[config.mk]
export PLATFORM = ihp-sg13g2
export DESIGN_NAME = matmul_load_ctrl
export DESIGN_NICKNAME = d
export VERILOG_FILES = /design/src/rtl/matmul_load_ctrl.sv
export SDC_FILE = /design/constraint.sdc
export NUM_CORES = 1
export LEC_CHECK = 0
export BUFFER_PORTS_ARGS = -buffer_cell sg13g2_buf_2
export CELL_PAD_IN_SITES_DETAIL_PLACEMENT = 0
export CELL_PAD_IN_SITES_GLOBAL_PLACEMENT = 1
export CORE_MARGIN = 17
export CORE_UTILIZATION = 31
export DETAILED_ROUTE_END_ITERATION = 8
export MAX_ROUTING_LAYER = Metal4
export PLACE_DENSITY_LB_ADDON = 0.15
export SYNTH_ARGS = -nofsm -noshare
export SYNTH_HDL_FRONTEND = slang
export SYNTH_SLANG_ARGS = --single-unit
[constraint.sdc]
create_clock -name clk -period 1.55 [get_ports clk]
set_clock_uncertainty 0.05 [all_clocks]
set_input_delay 0.0775 -clock clk [delete_from_list [all_inputs] [get_ports clk]]
set_output_delay 0.0775 -clock clk [all_outputs]
set_load 0.05 [all_outputs]
[src/rtl/matmul_load_ctrl.sv]
// APB-programmed sequencer: loads the A then B buffers, starts a compute phase, times it out.
// Defining MATMUL_CTRL_IRQ_EN adds the registered irq pulse and the irq_pend status bit.
module matmul_load_ctrl #(
    parameter int B_LOADS      = 3,
    parameter int CALC_TIMEOUT = 64
) (
    input  logic        clk,
    input  logic        rst,
    input  logic        PSEL,
    input  logic        PENABLE,
    input  logic        PWRITE,
    input  logic [7:0]  PADDR,
    input  logic [31:0] PWDATA,
    output logic [31:0] PRDATA,
    output logic        PREADY,
    output logic        load_A_en,
    output logic        load_B_en,
    output logic        valid_input,
    input  logic        load_A_done,
    input  logic        load_B_done,
    output logic        calc_start,
    input  logic        calc_done,
    output logic        irq
);
    typedef enum logic [2:0] {
        IDLE   = 3'd0,
        LOAD_A = 3'd1,
        LOAD_B = 3'd2,
        CALC   = 3'd3,
        DONE   = 3'd4,
        ERR    = 3'd5
    } state_t;

    localparam int            BW     = $clog2(B_LOADS + 1);
    localparam logic [BW-1:0] B_LAST = BW'(B_LOADS - 1);
    localparam logic [7:0]    T_LAST = 8'(CALC_TIMEOUT - 1);

    state_t        state_q;
    logic [BW-1:0] bcnt_q;
    logic [7:0]    cyc_q;
    logic          ign_q;
    logic          calc_start_q;
    logic          irq_pend;

    logic acc, ctrl_wr, data_wr, stat_rd, start, clr, in_load, busy;
    logic [31:0] status;
    logic unused_pwdata;

    assign acc     = PSEL & PENABLE;
    assign ctrl_wr = acc & PWRITE & (PADDR == 8'h00);
    assign data_wr = acc & PWRITE & (PADDR == 8'h04);
    assign stat_rd = acc & ~PWRITE & (PADDR == 8'h08);
    assign start   = ctrl_wr & PWDATA[0];
    assign clr     = ctrl_wr & PWDATA[1];
    assign unused_pwdata = ^PWDATA[31:2];

    assign in_load = (state_q == LOAD_A) | (state_q == LOAD_B);
    assign busy    = in_load | (state_q == CALC);

`ifdef MATMUL_CTRL_IRQ_EN
    logic irq_q, irq_pend_q;
    assign irq      = irq_q;
    assign irq_pend = irq_pend_q;
`else
    assign irq      = 1'b0;
    assign irq_pend = 1'b0;
`endif

    always_ff @(posedge clk) begin
        if (!rst) begin
            state_q      <= IDLE;
            bcnt_q       <= '0;
            cyc_q        <= '0;
            ign_q        <= 1'b0;
            calc_start_q <= 1'b0;
`ifdef MATMUL_CTRL_IRQ_EN
            irq_q        <= 1'b0;
            irq_pend_q   <= 1'b0;
`endif
        end else begin
            calc_start_q <= 1'b0;
`ifdef MATMUL_CTRL_IRQ_EN
            irq_q        <= 1'b0;
`endif
            if (data_wr && !in_load) ign_q <= 1'b1;
            if (clr) begin
                state_q <= IDLE;
                bcnt_q  <= '0;
                cyc_q   <= '0;
                ign_q   <= 1'b0;
`ifdef MATMUL_CTRL_IRQ_EN
                irq_pend_q <= 1'b0;
`endif
            end else begin
                case (state_q)
                    IDLE, DONE: if (start) begin
                        state_q <= LOAD_A;
                        cyc_q   <= '0;
                        ign_q   <= 1'b0;
`ifdef MATMUL_CTRL_IRQ_EN
                        irq_pend_q <= 1'b0;
`endif
                    end
                    LOAD_A: if (load_A_done) state_q <= LOAD_B;
                    LOAD_B: if (load_B_done) begin
                        if (bcnt_q == B_LAST) begin
                            state_q      <= CALC;
                            bcnt_q       <= '0;
                            cyc_q        <= '0;
                            calc_start_q <= 1'b1;
                        end else begin
                            bcnt_q <= bcnt_q + 1'b1;
                        end
                    end
                    // calc_done outranks the timeout; the count freezes on exit either way
                    CALC: if (calc_done || cyc_q == T_LAST) begin
                        state_q <= calc_done ? DONE : ERR;
`ifdef MATMUL_CTRL_IRQ_EN
                        irq_q      <= 1'b1;
                        irq_pend_q <= 1'b1;
`endif
                    end else begin
                        cyc_q <= cyc_q + 8'd1;
                    end
                    ERR: ;
                    default: state_q <= IDLE;
                endcase
            end
        end
    end

    assign status = {16'd0, cyc_q, irq_pend, ign_q, state_q == ERR, state_q == DONE, busy, state_q};

    // combinational outputs are held low while reset is asserted
    assign PREADY      = 1'b1;
    assign PRDATA      = (rst && stat_rd) ? status : 32'd0;
    assign load_A_en   = rst & (state_q == LOAD_A);
    assign load_B_en   = rst & (state_q == LOAD_B);
    assign valid_input = rst & data_wr & in_load;
    assign calc_start  = rst & calc_start_q;
endmodule

==> impl_metrics.yaml, run 1 <==
routing:
  drt-initial-drc-count: 37
  drtAntennaViolNets: 0
  drcViolationCount: 0
  routed_via_density: 5.17
  vias: 1154
  wl_per_cell_um: 22.3
  routed_wirelength_mm: 4.98
  drt_first_pass_iters: 4
worst_setup_path:
  regToRegSetupSlack_ps: 210
  timing.setup.critical_path_class: "reg -> reg"
  rr_endpoint: "cyc_q[6]"
  worstReg2RegStart: "state_q[1]"
  startpoint_type: "flop"
  critical_path.max_stage_delay_ps: 250
  critical_path.startpoint: "state_q[1]"
  setup.worst_path.end_class: "flop"
  worstPathRequired_ps: 1540
  critical_path.cell_chain: "nor2b_1 > a21oi_1 > or3_1 > nor2_1 > a221oi_1"
  path_delay_family: "simple AND/OR/NAND/NOR gates"
  crit_fanout: 7
  cp_num_buf_inv: 0
  cell_count_of_the_worst_reg_to_reg_path: 5
  timing.critical_path.slowest_stage_cell: "sg13g2_dfrbpq_1"
  crit_arrival_ps: 1330
die:
  ioPinCount: 86
  die_h_um: 117
  tap-cell-count: 0
  design.die.area_mm2: 0.0137
  core.rowCount: 21
  die_x_um: 117
  design.core.area_mm2: 0.00655
  initial_utilization_pct: 32.7
clock_network:
  ctsResizeCount: 0
  cts-hold-fix-buffers: 0
  clock_tree.root_cell: "sg13g2_buf_4"
  clock_sink_count: 15
  tritoncts: "done"
  clkLatencyLatePin_ps: 180
  clock_tree.buffer_depth: 2
  cts_setup_buffers: 0
  cts_max_level: 2
  cts_made_buffers: 5
  cts.reportedPaths.clkPinSlew_ps: 40
timing:
  fanout_violations: 0
  hold_viol: 0
  relSlewSlack_pct: 90.3
  fmax_ghz: 0.745
  fin_crit_sh_pct: 86.6
  fin_crit_ps: 1340
  timing.final.max_slew_violations: 0
  worst-slew-pin-transition_ps: 244
  setup_viol_count_final: 0
  finalSetupTns_ps: 0
  rsz_0062_raised_after_global_routing: "false"
global_route:
  first_pass_grt_wire_length_mm: 7.59
  busiest_layer: "Metal2"
  grt_remaining_overflow: 0
  groute.layer.metal4.usage_pct: 0
  number_of_antenna_violations_at_the_first_check_in_global_routing: 0
  grt_util_overall_pct: 7.00
  metal2_routing_resource_usage_after_global_routing_pct: 13.0
  grtUsagemetal3_pct: 7.75
  grt_pass1_vias: 1202
  grt_start_max_net_pins: 9
finish:
  layout_commonest_cell: "sg13g2_buf_2"
  antenna_cells_inserted: 0
  fin_nets: 272
  seq_area_um2: 735
  fin_util_pct: 39.9
  layout_area_growth_over_synthesis_pct: 22.2
  drive_above_1_share_pct: 20.6
  fill_cells: 451
  multiInputGateArea_mm2: 0.00112
  layout_common_cells: "36 x sg13g2_buf_2, 18 x sg13g2_nor2_1, 18 x sg13g2_tielo, 16 x sg13g2_tiehi, 15 x sg13g2_dfrbpq_1"
  final_cells: 223
status:
  status: "complete, no violations"
power:
  p_leak_uw: 0.249
  p_switching_uw: 161
  power_frac_seq_pct: 63.7
  vdd.ir_drop.worst_v: 0.00396
  swShare_pct: 19.7
  combinationalPowerShare_pct: 10.2
  pwr-share-clk_pct: 26.1
  power_density_mw_per_mm2: 314
  power.internal_uw: 660
synthesis:
  post_synth_num_cell_types: 30
  synth.yosys.seq_area_share_pct: 34.3
  ys_warn_count: 1
  syn_inst: 167
  synth_area_mm2: 0.00214
  synth_seq_cells: 15
  syn_area_per_cell_um2: 12.8
worst_hold_path:
  hold_start: "load_B_done"
  holdPathStages: 3
  whs_endpoint: "calc_start_q"
  holdCritPathClass: "in -> reg"
place:
  gpl.final_weighted_congestion: 0.727
  hpwlAfterDp_mm: 4.12
  portBuffers: 36
  placedCellCount: 217
job:
  max_cap_violations: 0
[synthesized netlist by cell type]
| cell | n | area, µm² |
|---|---|---|
| sg13g2_buf_1 | 22 | 160 |
| sg13g2_nor2_1 | 18 | 131 |
| sg13g2_dfrbpq_1 | 15 | 735 |
| sg13g2_and2_1 | 13 | 118 |
| sg13g2_nor3_1 | 12 | 109 |
| sg13g2_a21oi_1 | 11 | 99.8 |
| sg13g2_o21ai_1 | 11 | 99.8 |
| sg13g2_inv_1 | 9 | 49.0 |
| sg13g2_nand2_1 | 9 | 65.3 |
| sg13g2_nor2b_1 | 8 | 72.6 |
| sg13g2_nand3_1 | 5 | 45.4 |
| sg13g2_a221oi_1 | 4 | 58.1 |
| sg13g2_mux2_1 | 3 | 54.4 |
| sg13g2_nand2b_1 | 3 | 27.2 |
| sg13g2_nor4_2 | 3 | 65.3 |
| sg13g2_a21o_1 | 2 | 25.4 |
| sg13g2_a22oi_1 | 2 | 21.7 |
| sg13g2_buf_4 | 2 | 29.0 |
| sg13g2_nand3b_1 | 2 | 25.4 |
| sg13g2_nor4_1 | 2 | 21.8 |
| sg13g2_or2_1 | 2 | 18.1 |
| sg13g2_a21oi_2 | 1 | 14.5 |
| sg13g2_and3_1 | 1 | 12.7 |
| sg13g2_and4_1 | 1 | 14.5 |
| sg13g2_buf_8 | 1 | 23.6 |
| sg13g2_inv_2 | 1 | 7.26 |
| sg13g2_nand4_1 | 1 | 10.9 |
| sg13g2_or3_1 | 1 | 12.7 |
| sg13g2_tiehi | 1 | 7.26 |
| sg13g2_tielo | 1 | 7.26 |
[registers in the layout (all words and copies together), names as in the netlist]
name          count
cyc_q             8
ign_q             1
state_q           3
calc_start_q      1
bcnt_q            2
[worst register-to-register path: cells and delay by family, from the launching register on]
kind / cells / stage delay (ps)
simple gates: 3 / 650
flops: 1 / 250
compound gates: 2 / 250
[cells by family (layout without fill, tap and decap cells)]
logic type	Yosys count	in the layout	synth area share [%]
buf+inv	35	59	12.5
flops	15	15	34.3
mux	3	3	2.54
other cells	2	34	0.678
compound gates	31	31	14.9
simple gates	81	81	35.0
[through the flow]
step           worst slack [ps]  cell area [µm²]  power [µW]  hold WS (ps)
3_3_place_gp                201             2540         609           224
5_1_grt                    87.5             2620         849          40.9
2_1_floorplan               238             2370         599           133
6_report                    208             2620         821          35.5
3_5_place_dp                224             2540         610           226
4_1_cts                     205             2620         826          30.9
[worst max path at each step]
stage	depth (start not counted)	endpoint
6_report	5	cyc_q[6]
5_1_grt	5	cyc_q[6]
4_1_cts	5	cyc_q[6]
3_5_place_dp	5	cyc_q[6]
3_3_place_gp	5	cyc_q[6]
2_1_floorplan	5	PRDATA[3]
[layer usage]
metal / part of all wire, % / wire length, µm
Metal5: 0 / 0
Metal4: 0.72 / 36
Metal3: 43 / 2150
Metal2: 56 / 2800
[final cells by class]
cell class | instances | share of cell area [%]
repair buffers | 43 | 14.4
flip-flops and latches | 15 | 28.1
tie cells | 34 | 9.43
multi-input cells | 115 | 42.9
clock buffers | 5 | 2.77
clock inverters | 1 | 0.208
inverters | 10 | 2.15
[power by group through the flow]
stage / registers [µW] / clock network (µW) / logic [µW]
final: 523 / 214 / 84.0
after floorplan: 529 / 0 / 70.3
after CTS: 523 / 222 / 81.1
after global placement: 529 / 0 / 80.5
after global routing: 522 / 237 / 89.5
after detailed placement: 529 / 0 / 81.0
Note: power is estimated with default switching activity, not from simulation.
==> run 2, diff against run 1 <==
Settings changed: ABC_AREA set to 1.
==> impl_metrics.yaml, run 2 <==
worst_setup_path:
  crit_arrival_ps: 1400
  worstPathRequired_ps: 1560
  startpoint_type: "flop"
  setup.worst_path.end_class: "flop"
  timing.setup.critical_path_class: "reg -> reg"
  cell_count_of_the_worst_reg_to_reg_path: 10
  crit_fanout: 6
routing:
  metal3RoutedLength_mm: 1.89
  routed_wirelength_mm: 4.57
  routed-wl-metal4_um: 11
  drt_first_pass_iters: 4
  wl_per_cell_um: 18.5
  drt-metal2-wl_mm: 2.67
  drcViolationCount: 0
  drtAntennaViolNets: 0
  routed_via_density: 4.69
  drt-initial-drc-count: 43
  vias: 1158
worst_hold_path:
  holdCritPathClass: "in -> reg"
  holdPathStages: 4
global_route:
  groute.layer.metal4.usage_pct: 0
  grt_start_max_net_pins: 9
  busiest_layer: "Metal2"
  metal2_routing_resource_usage_after_global_routing_pct: 12.0
  grtUsagemetal3_pct: 7.28
  grt_util_overall_pct: 6.51
  grt_pass1_vias: 1172
  first_pass_grt_wire_length_mm: 7.08
  number_of_antenna_violations_at_the_first_check_in_global_routing: 0
  grt_remaining_overflow: 0
timing:
  setup_viol_count_final: 0
  rsz_0062_raised_after_global_routing: "false"
  holdWs_ps: 115
  fanout_violations: 0
  worst-slew-pin-transition_ps: 217
  relSlewSlack_pct: 91.4
  finalWorstSetupSlack_ps: 164
  fin_crit_ps: 1390
  timing.final.max_slew_violations: 0
  fmax_ghz: 0.721
  fin_crit_sh_pct: 89.4
  finalSetupTns_ps: 0
  hold_viol: 0
synthesis:
  ys_warn_count: 1
  post_synth_most_frequent_cells: "35 x sg13g2_nor2_1, 21 x sg13g2_inv_1, 20 x sg13g2_buf_1"
  synth_top_cell_by_area: "sg13g2_dfrbpq_1"
  post-synth-top-area-fraction_pct: 34.2
  synth_most_common_cell: "sg13g2_nor2_1"
  synth_area_mm2: 0.00215
  synthFlopType: "sg13g2_dfrbpq_1"
  synth_area_leaders: "sg13g2_dfrbpq_1 34%, sg13g2_nor2_1 12%, sg13g2_buf_1 6.8%, sg13g2_nand2_1 6.4%, sg13g2_inv_1 5.3%"
  syn_area_per_cell_um2: 11.6
  post_synth_num_cell_types: 24
  syn_inst: 185
  synth_seq_cells: 15
  synth.yosys.seq_area_share_pct: 34.2
clock_network:
  cts_made_buffers: 5
  cts-hold-fix-buffers: 0
  tritoncts: "done"
  clock_tree.buffer_depth: 2
  clock_sink_count: 15
  cts.reportedPaths.clkPinSlew_ps: 40
  clock_tree.root_cell: "sg13g2_buf_4"
  cts_setup_buffers: 0
  clkLatencyLatePin_ps: 190
  ctsResizeCount: 0
  cts_max_level: 2
job:
  max_cap_violations: 0
die:
  design.die.area_mm2: 0.0137
  die_x_um: 117
  core.rowCount: 21
  tap-cell-count: 0
  ioPinCount: 86
  initial_utilization_pct: 32.8
  die_h_um: 117
  design.core.area_mm2: 0.00655
finish:
  layout_commonest_cell: "sg13g2_buf_2"
  fin_nets: 296
  layout_common_cells: "37 x sg13g2_buf_2, 35 x sg13g2_nor2_1, 22 x sg13g2_inv_1, 19 x sg13g2_nand2_1, 18 x sg13g2_tielo"
  antenna_cells_inserted: 0
  fill_cells: 470
  largest_registers: "cyc_q (8), state_q (3), bcnt_q (2)"
  flip_flop_count_of_the_largest_register_all_copies_and_words_added: 8
  fin_util_pct: 41.2
  largest-register: "cyc_q"
  drive_above_1_share_pct: 25.9
  layout_area_growth_over_synthesis_pct: 25.7
power:
  swShare_pct: 32.1
  power_frac_seq_pct: 49.7
  power.internal_uw: 836
  p_leak_uw: 0.239
  power_density_mw_per_mm2: 456
  vdd.ir_drop.worst_v: 0.00322
  p_switching_uw: 395
  pwr-share-clk_pct: 17.7
  combinationalPowerShare_pct: 32.7
place:
  hpwlAfterDp_mm: 3.83
  gpl.final_weighted_congestion: 0.578
  post_placement_setup_slack_ps: 175
  portBuffers: 36
status:
  status: "complete, no violations"
run 2: layer usage:
layer	share of wire (%)	up-vias
Metal1	-	671
Metal2	58	483
Metal3	41	4
Metal4	0.24	0
Metal5	0	-
run 2: cell type report:
cell class / instances / area (µm²) / share of cell area, %
sequential: 15 / 735 / 27.2
multi-input combinational: 123 / 1110 / 41.1
clock inverter: 1 / 5.44 / 0.202
timing repair buffer: 44 / 386 / 14.3
tie: 34 / 247 / 9.14
inverter: 25 / 143 / 5.31
clock buffer: 5 / 72.6 / 2.69
run 2: cells by family (layout without fill, tap and decap cells):
group,count (synthesis),in the layout,share of synthesized area [%]
buffers and inverters,45,75,13.4
other,2,34,0.676
AND/OR/NAND/NOR,114,114,47.4
AO/OA/AOI/OAI,9,9,4.31
flip-flops,15,15,34.2
run 2: final timing paths:
path | slack (ps) | from | endpoint
setup reg to reg | 160 | cyc_q[0] | cyc_q[1]
hold reg to reg | 260 | bcnt_q[0] | calc_start_q
setup / recovery | 160 | cyc_q[0] | cyc_q[1]
hold / removal | 110 | PADDR[1] | ign_q
run 2: per-stage QoR:
step | total power (µW) | cells | instance area (µm²)
after global routing | 1300 | 247 | 2700
after CTS | 1240 | 247 | 2700
final | 1230 | 247 | 2700
after detailed placement | 1020 | 241 | 2620
after floorplan | 919 | 217 | 2380
after global placement | 1020 | 241 | 2620
run 2: power groups by stage:
stage	registers (µW)	clock network, µW	logic [µW]
after global routing	614	243	446
final	611	218	402
after floorplan	610	0	310
after global placement	617	0	402
after CTS	610	228	401
after detailed placement	616	0	400
run 2: critical path, stage by stage (launching register included):
cell and delay [ps]:
sg13g2_dfrbpq_1 230, sg13g2_nand3_1 150, sg13g2_nor3_2 130, sg13g2_nand3_1 130, sg13g2_nand2_2 80, sg13g2_nand2_2 110, sg13g2_nand2_2 90, sg13g2_buf_1 130
sg13g2_inv_2 50, sg13g2_nor2_1 70, sg13g2_nor3_2 40
==> run 3, diff against run 2 <==
Clock period 1.55 ns to 1.39 ns, I/O delays scaled along.
==> impl_metrics.yaml, run 3 (synthesized netlist as in run 2, its figures left out) <==
timing:
  rsz_0062_raised_after_global_routing: "false"
  hold_viol: 0
  timing.final.max_slew_violations: 0
  fanout_violations: 0
  fin_crit_sh_pct: 89.1
  relSlewSlack_pct: 92.2
  finalSetupTns_ps: 0
  fmax_ghz: 0.808
  setup_viol_count_final: 0
  fin_crit_ps: 1240
  holdWs_ps: 120
  worst-slew-pin-transition_ps: 194
finish:
  layout_area_growth_over_synthesis_pct: 27.3
  layout_common_cells: "36 x sg13g2_buf_2, 35 x sg13g2_nor2_1, 22 x sg13g2_inv_1, 19 x sg13g2_nand2_1, 18 x sg13g2_tielo"
  fill_cells: 466
  largest_registers: "cyc_q (8), state_q (3), bcnt_q (2)"
  seq_area_um2: 735
  layout_commonest_cell: "sg13g2_buf_2"
  fin_util_pct: 41.7
  drive_above_1_share_pct: 25.0
  flip_flop_count_of_the_largest_register_all_copies_and_words_added: 8
  antenna_cells_inserted: 0
  largest-register: "cyc_q"
  multiInputGateArea_mm2: 0.00111
  fin_nets: 301
die:
  core.rowCount: 21
  initial_utilization_pct: 32.8
  die_x_um: 117
  ioPinCount: 86
  tap-cell-count: 0
  design.core.area_mm2: 0.00655
  design.die.area_mm2: 0.0137
  die_h_um: 117
worst_setup_path:
  setup.worst_path.end_class: "flop"
  critical_path.cell_chain: "nand3_1 > nor3_2 > nand3_1 > nand2_2 > nand2_2 > nand2_2 > buf_1 > nand2_1 > a21oi_1"
  timing.setup.critical_path_class: "reg -> reg"
  path_common_cell: "sg13g2_nand2_2"
  path_delay_family: "simple AND/OR/NAND/NOR gates"
  timing.critical_path.slowest_stage_cell: "sg13g2_dfrbpq_1"
  critical_path.max_stage_delay_ps: 220
  crit_fanout: 8
  worstPathRequired_ps: 1390
  startpoint_type: "flop"
  cp_num_buf_inv: 1
  crit_arrival_ps: 1240
routing:
  routed_via_density: 4.58
  wl_per_cell_um: 18.1
  drtAntennaViolNets: 0
  vias: 1155
  drt_first_pass_iters: 4
  routed_wirelength_mm: 4.55
  drt-initial-drc-count: 33
  drcViolationCount: 0
global_route:
  grt_remaining_overflow: 0
  first_pass_grt_wire_length_mm: 7.21
  grt_util_overall_pct: 6.52
  grt_start_max_net_pins: 9
  grt_pass1_vias: 1230
  number_of_antenna_violations_at_the_first_check_in_global_routing: 0
clock_network:
  cts_max_level: 2
  clock_tree.buffer_depth: 2
  tritoncts: "done"
  clkLatencyLatePin_ps: 180
  ctsResizeCount: 0
  clock_sink_count: 15
  cts_made_buffers: 5
  clock_tree.root_cell: "sg13g2_buf_4"
  cts.reportedPaths.clkPinSlew_ps: 40
  cts-hold-fix-buffers: 0
  cts_setup_buffers: 0
job:
  max_cap_violations: 0
status:
  status: "complete, no violations"
place:
  gpl.final_weighted_congestion: 0.582
  hpwlAfterDp_mm: 3.93
  portBuffers: 36
power:
  p_leak_uw: 0.239
  vdd.ir_drop.worst_v: 0.00280
  power_density_mw_per_mm2: 501
worst_hold_path:
  holdCritPathClass: "in -> reg"
[run 3: path summary, 6_finish.rpt]
kind / from / to / slack, ps / cells past startpoint
setup / recovery: cyc_q[1] / cyc_q[3] / 150 / 9
hold reg to reg: bcnt_q[0] / calc_start_q / 260 / 1
setup reg to reg: cyc_q[1] / cyc_q[3] / 150 / 9
hold / removal: PADDR[1] / ign_q / 120 / 4
[run 3: where the power goes]
| group | internal [µW] | switching, µW |
|---|---|---|
| combinational | 152 | 303 |
| sequential | 651 | 25.9 |
| clock | 134 | 105 |
[run 3: through the flow]
stage	setup slack, ps	cell area [µm²]	cells	power, µW
after CTS	137	2730	252	1380
after detailed placement	144	2660	246	1140
after global placement	117	2660	246	1140
after floorplan	165	2380	217	1020
final	152	2730	252	1370
after global routing	28.7	2730	252	1460
[run 3: metal layers]
metal	part of all wire (%)	GRT usage (%)	wire (µm)	vias up
Metal4	0.44	0	20	0
Metal1	-	-	-	679
Metal2	59	12.0	2670	470
Metal5	0	-	0	-
Metal3	41	7.28	1860	6
[run 3: cell type report]
class / count / area share, %
Multi-Input combinational cell: 123 / 40.6
Sequential cell: 15 / 26.9
Timing Repair Buffer: 49 / 15.4
Tie cell: 34 / 9.02
Inverter: 25 / 5.24
Clock buffer: 5 / 2.65
Clock inverter: 1 / 0.199
[run 3: worst reg2reg max path, stage by stage (launching register included)]
cell	delay [ps]
sg13g2_dfrbpq_1	220
sg13g2_nand3_1	150
sg13g2_nor3_2	130
sg13g2_nand3_1	120
sg13g2_nand2_2	80
sg13g2_nand2_2	60
sg13g2_nand2_2	90
sg13g2_buf_1	110
sg13g2_nand2_1	50
sg13g2_a21oi_1	70
